==> config.mk <==
export PLATFORM = asap7
export DESIGN_NAME = regfile_mp_sb
export DESIGN_NICKNAME = d
export VERILOG_FILES = /design/src/rtl/regfile_pkg.sv /design/src/rtl/regfile_rd_port.sv /design/src/rtl/regfile_mp_sb.sv
export SDC_FILE = /design/constraint.sdc
export NUM_CORES = 2
export LEC_CHECK = 0
export BUFFER_PORTS_ARGS = -buffer_cell BUFx2_ASAP7_75t_R
export CAP_MARGIN = 10
export CORE_MARGIN = 1.5
export CORE_UTILIZATION = 45
export CORNER = WC
export CTS_BUF_LIST = BUFx4_ASAP7_75t_R BUFx8_ASAP7_75t_R
export DETAILED_ROUTE_END_ITERATION = 10
export REMOVE_ABC_BUFFERS = 1
export SYNTH_ARGS = -nofsm -noshare
export SYNTH_HDL_FRONTEND = slang
export SYNTH_SLANG_ARGS = --single-unit
export TNS_END_PERCENT = 20
==> constraint.sdc <==
# times in ps, capacitances in fF
create_clock -name clk_i -period 780 [get_ports clk_i]
set_clock_uncertainty 10 [all_clocks]
set_input_delay 156 -clock clk_i [delete_from_list [all_inputs] [get_ports clk_i]]
set_output_delay 156 -clock clk_i [all_outputs]
set_load 1 [all_outputs]
==> src/rtl/regfile_pkg.sv <==
// rtl/regfile_pkg.sv - shared defaults, types and address-width helper for the register file
package regfile_pkg;

    localparam int XLEN_DEF  = 32;
    localparam int DEPTH_DEF = 32;

    typedef logic [4:0]          reg_addr_t;
    typedef logic [XLEN_DEF-1:0] xword_t;

    // Address width for a given register count; never below 1 bit.
    function automatic int addr_width(input int depth);
        return (depth < 2) ? 1 : $clog2(depth);
    endfunction

endpackage

==> src/rtl/regfile_rd_port.sv <==
// rtl/regfile_rd_port.sv - one read port: x0 forcing, write bypass mux, busy gating
//
// Ports:
//   addr_i    read address
//   stored_i  value currently held in the addressed register
//   busy_i    scoreboard bit of the addressed register
//   wren_i / waddr_i / wdata_i   all write ports, flattened (port p at slice p)
//   data_o    operand value
//   busy_o    operand still waiting on a producer
module regfile_rd_port #(
    parameter int XLEN   = 32,
    parameter int NWR    = 1,
    parameter int BYPASS = 1,
    parameter int AW     = 5
) (
    input  logic [AW-1:0]       addr_i,
    input  logic [XLEN-1:0]     stored_i,
    input  logic                busy_i,
    input  logic [NWR-1:0]      wren_i,
    input  logic [NWR*AW-1:0]   waddr_i,
    input  logic [NWR*XLEN-1:0] wdata_i,
    output logic [XLEN-1:0]     data_o,
    output logic                busy_o
);

    logic            hit;
    logic            hit_en;
    logic [XLEN-1:0] byp_data;

    always_comb begin
        hit      = 1'b0;
        byp_data = '0;
        // Ascending scan: the last (highest-index) hitting port overrides earlier ones.
        for (int p = 0; p < NWR; p++) begin
            if (wren_i[p] && (waddr_i[p*AW +: AW] == addr_i)) begin
                hit      = 1'b1;
                byp_data = wdata_i[p*XLEN +: XLEN];
            end
        end
        hit_en = (BYPASS != 0) && hit;

        if (addr_i == '0) begin
            data_o = '0;
        end else if (hit_en) begin
            data_o = byp_data;
        end else begin
            data_o = stored_i;
        end

        // A value being written right now is already available through the bypass.
        busy_o = busy_i & ~hit_en;
    end

endmodule

==> src/rtl/regfile_mp_sb.sv <==
// rtl/regfile_mp_sb.sv - multi-port register file with write bypass and busy scoreboard
//
// Ports:
//   clk_i, rst_i          clock, synchronous active-high reset
//   rs_addr_i / rs_data_o / rs_busy_o   NRD read ports (flattened), combinational
//   rd_wren_i / rd_addr_i / rd_data_i   NWR write ports (flattened), commit on posedge
//   iss_vld_i / iss_rd_i  issue marks destination busy
//   busy_o                full scoreboard vector
module regfile_mp_sb
    import regfile_pkg::*;
#(
    parameter int XLEN   = XLEN_DEF,
    parameter int DEPTH  = DEPTH_DEF,
    parameter int NRD    = 2,
    parameter int NWR    = 1,
    parameter int BYPASS = 1,
    localparam int AW    = addr_width(DEPTH)
) (
    input  logic                clk_i,
    input  logic                rst_i,
    input  logic [NRD*AW-1:0]   rs_addr_i,
    output logic [NRD*XLEN-1:0] rs_data_o,
    output logic [NRD-1:0]      rs_busy_o,
    input  logic [NWR-1:0]      rd_wren_i,
    input  logic [NWR*AW-1:0]   rd_addr_i,
    input  logic [NWR*XLEN-1:0] rd_data_i,
    input  logic                iss_vld_i,
    input  logic [AW-1:0]       iss_rd_i,
    output logic [DEPTH-1:0]    busy_o
);

    logic [XLEN-1:0]  regs_q [DEPTH];
    logic [XLEN-1:0]  regs_d [DEPTH];
    logic [DEPTH-1:0] busy_q;
    logic [DEPTH-1:0] busy_d;

    always_comb begin
        regs_d = regs_q;
        for (int p = 0; p < NWR; p++) begin
            if (rd_wren_i[p]) begin
                regs_d[rd_addr_i[p*AW +: AW]] = rd_data_i[p*XLEN +: XLEN];
            end
        end
        // Writes to x0 land here and are discarded.
        regs_d[0] = '0;
    end

    always_comb begin
        busy_d = busy_q;
        for (int p = 0; p < NWR; p++) begin
            if (rd_wren_i[p]) begin
                busy_d[rd_addr_i[p*AW +: AW]] = 1'b0;
            end
        end
        // Applied after the clears so a new producer overrides an old writeback.
        if (iss_vld_i) begin
            busy_d[iss_rd_i] = 1'b1;
        end
        busy_d[0] = 1'b0;
    end

    always_ff @(posedge clk_i) begin
        if (rst_i) begin
            for (int i = 0; i < DEPTH; i++) begin
                regs_q[i] <= '0;
            end
        end else begin
            regs_q <= regs_d;
        end
    end

    always_ff @(posedge clk_i) begin
        if (rst_i) begin
            busy_q <= '0;
        end else begin
            busy_q <= busy_d;
        end
    end

    assign busy_o = busy_q;

    for (genvar k = 0; k < NRD; k++) begin : g_rd
        logic [AW-1:0] addr;
        assign addr = rs_addr_i[k*AW +: AW];

        regfile_rd_port #(
            .XLEN   (XLEN),
            .NWR    (NWR),
            .BYPASS (BYPASS),
            .AW     (AW)
        ) u_rd_port (
            .addr_i   (addr),
            .stored_i (regs_q[addr]),
            .busy_i   (busy_q[addr]),
            .wren_i   (rd_wren_i),
            .waddr_i  (rd_addr_i),
            .wdata_i  (rd_data_i),
            .data_o   (rs_data_o[k*XLEN +: XLEN]),
            .busy_o   (rs_busy_o[k])
        );
    end

endmodule
==> impl_metrics.json <==
{
  "drtAntennaViolNets": 0,
  "hold_class": "in2reg",
  "timing.final.hold_violations": 0,
  "path_cells": "BUFx12f -> BUFx6f -> BUFx6f -> OA211x2 -> OAI21x1 -> AOI221x1 -> OR4x1 -> OA211x2 -> BUFx2",
  "antenna_cells": 0,
  "vias_per_cell": 9.845,
  "slew_violations": 0,
  "port_buffers": 152,
  "critical-path-top-delay-family": "compound AO/OA/AOI/OAI gates",
  "die_x_um": 49.94,
  "row_count": 173,
  "worst_setup_path_end_kind": "output pin",
  "timing.rr.end": "regs_q[798]",
  "min_from": "rst_i",
  "syn_inst": 8601,
  "leakage_nw": 13270,
  "slowest_stage": "OA211x2",
  "status": "complete, but fails checks",
  "crit_required_ps": 614,
  "nets": 7619,
  "fin_crit_sh_pct": 102.8,
  "setup_viol": 12,
  "wl_m3_um": 15550,
  "fillCellCount": 10940,
  "drive_gt1_share_pct": 43.92,
  "ios": 154,
  "seqCellArea_sq_um": 298.3,
  "ys_seq_area_share_pct": 30.08,
  "reg2regPathDepth": 3,
  "track_usage_pct": 14.89,
  "fin_tns_setup_ps": -70.80,
  "drt-initial-drc-count": 2290,
  "grt_overflow_total": 0,
  "critical_path.max_fanout": 26,
  "ys_ff_latch": 1023,
  "setup_ws_ps": -21.46,
  "clock_path_buffers": 3,
  "root_buffer": "BUFx8",
  "period_needed_ps": 801.5,
  "maxCapViolCount": 0,
  "mostFrequentLayoutCells": "OA211x2 (1767), NAND2x1 (1245), DFFHQNx1 (1023)",
  "clkLatencyLatePin_ps": 159,
  "cts_buffers": 136,
  "violations": "negative setup slack",
  "synthArstFlopShare_pct": 0,
  "syn_area_sq_um": 991.6,
  "die_height_um": 49.94,
  "die_area_sq_um": 2494,
  "start_kind": "input pin",
  "finalNonFillerCells": 8078,
  "worstPathArrival_ps": 635,
  "rsz0062_at_grt": "yes",
  "final_common_cell": "OA211x2",
  "r2r_slack_ps": 547,
  "yosysWarnings": 1,
  "dr_wl_m4_um": 5177,
  "coreArea_sq_um": 2192,
  "wl_m2_um": 11060,
  "firstDrtPassIters": 6,
  "start_util_pct": 45.24,
  "drc": 0,
  "fmax_mhz": 1248,
  "place_congestion": 0.6015,
  "multi_input_area_sq_um": 524.2,
  "dp_hpwl_um": 20220,
  "powerDensity_nw_per_um2": 2950,
  "synthToLayoutAreaGrowth_pct": -1.850,
  "grt_max_degree": 117,
  "crit_type": "in2out",
  "reg2reg_from": "regs_q[798]",
  "ys.flop_type": "DFFHQNx1",
  "clock-sinks": 1023,
  "holdPathStages": 3,
  "dp_cells": 7804,
  "tritoncts": "built",
  "hold_path_end": "busy_o[24]",
  "htreeDepth": 4,
  "synth_cell_types": 39,
  "drt-total-wl_um": 32690,
  "vias": 79520,
  "cts.clk_slew.worst_paths_ps": 21,
  "grt_first_pass_wirelength_um": 44550,
  "grt_pass1_vias": 65110,
  "slowest_delay_ps": 85,
  "peakVddDrop_v": 0.001343,
  "path_buf_inv": 4,
  "wl_per_cell_um": 4.047,
  "slew_headroom_pct": 12.72,
  "tightest_slew_ps": 279.3,
  "avgSynthCellArea_sq_um": 0.1153
}
-- registers in the layout, indices dropped and copies added, names as in the netlist --
register	flops
busy_o	31
regs_q	992
-- where the power goes --
part | total (mW) | switching, mW | internal [mW]
Sequential | 1.26 | 0.0122 | 1.25
Clock | 1.12 | 0.470 | 0.648
Combinational | 0.488 | 0.271 | 0.207
-- what timing repair did --
item,in CTS,in global routing
resized for setup,109,82
endpoints found under the hold margin,2,0
pin swaps,30,33
setup buffers,28,10
hold buffers,1,0
endpoints found under the setup margin,65,65
gates cloned,9,7
-- synthesized netlist by cell type (101+ instances only) --
| library cell | n | share of area, % |
|---|---|---|
| INVx1 | 579 | 2.6 |
| NAND2x1 | 1247 | 11 |
| BUFx3 | 147 | 1.3 |
| OA21x2 | 288 | 3.0 |
| AOI211x1 | 101 | 1.8 |
| NOR2x1 | 144 | 1.3 |
| OR2x2 | 126 | 1.1 |
| OR4x1 | 112 | 1.2 |
| OA211x2 | 1767 | 21 |
| AND2x2 | 140 | 1.2 |
| DFFHQNx1 | 1023 | 30 |
| AO21x1 | 815 | 7.2 |
| BUFx2 | 1719 | 13 |
-- through the flow --
stage / power, mW / util (%) / instance area [sq um] / worst slack, ps / hold slack (ps)
final: 2.871 / 44.40 / 973.3 / -21.46 / 40.06
after global routing: 2.925 / 44.40 / 973.3 / -16.37 / 21.03
after CTS: 2.850 / 44.17 / 968.1 / -8.993 / 19.26
after detailed placement: 1.764 / 42.19 / 924.7 / -54.29 / 96.47
after global placement: 1.763 / 42.19 / 924.7 / -51.67 / 95.10
after floorplan: 1.567 / - / 847.3 / -2531 / 92.08
-- how the worst max path moves through the flow --
stage | startpoint | endpoint | slack [ps] | cells past startpoint
after CTS | rs_addr_i[0] | rs_data_o[29] | -9 | 10
after floorplan | rst_i | busy_o[10] | -2531 | 2
after global placement | rs_addr_i[2] | rs_data_o[29] | -52 | 9
after detailed placement | rs_addr_i[2] | rs_data_o[29] | -54 | 9
final | rs_addr_i[1] | rs_data_o[26] | -21 | 9
after global routing | regs_q[286] | rs_data_o[62] | -16 | 7
-- worst reg2reg max path: stages, from the launching register on --
cell and delay [ps]:
DFFHQNx1 100, BUFx2 45, NAND2x1 17, OA211x2 44
-- kinds of logic after synthesis --
| family | count (synthesis) | share of synthesized area (%) |
|---|---|---|
| buffers and inverters | 2492 | 17.14 |
| AND/OR/NAND/NOR | 1948 | 17.40 |
| AO/OA/AOI/OAI | 3133 | 35.30 |
| XOR/XNOR | 4 | 0.06469 |
| other | 1 | 0.004411 |
| flip-flops | 1023 | 30.08 |
-- area by class of cell --
class | instances | area share [%]
clock inverters | 12 | 0.09587
tie cells | 1 | 0.004494
clock buffers | 208 | 3.462
multi-input cells | 5087 | 53.86
inverters | 585 | 2.686
well taps | 433 | 1.297
repair buffers | 729 | 7.949
flip-flops and latches | 1023 | 30.65
-- layer usage --
metal  part of all wire (%)  global-route usage, %  up-vias
M6                    0.049                      0        2
M4                       16                  5.718      810
M7                   0.0092                      0        -
M3                       48                  30.14     7408
M2                       34                  33.91    44360
M5                      2.7                  2.711       32
M1                        -                      -    26910
(Power assumes the default switching activity.)
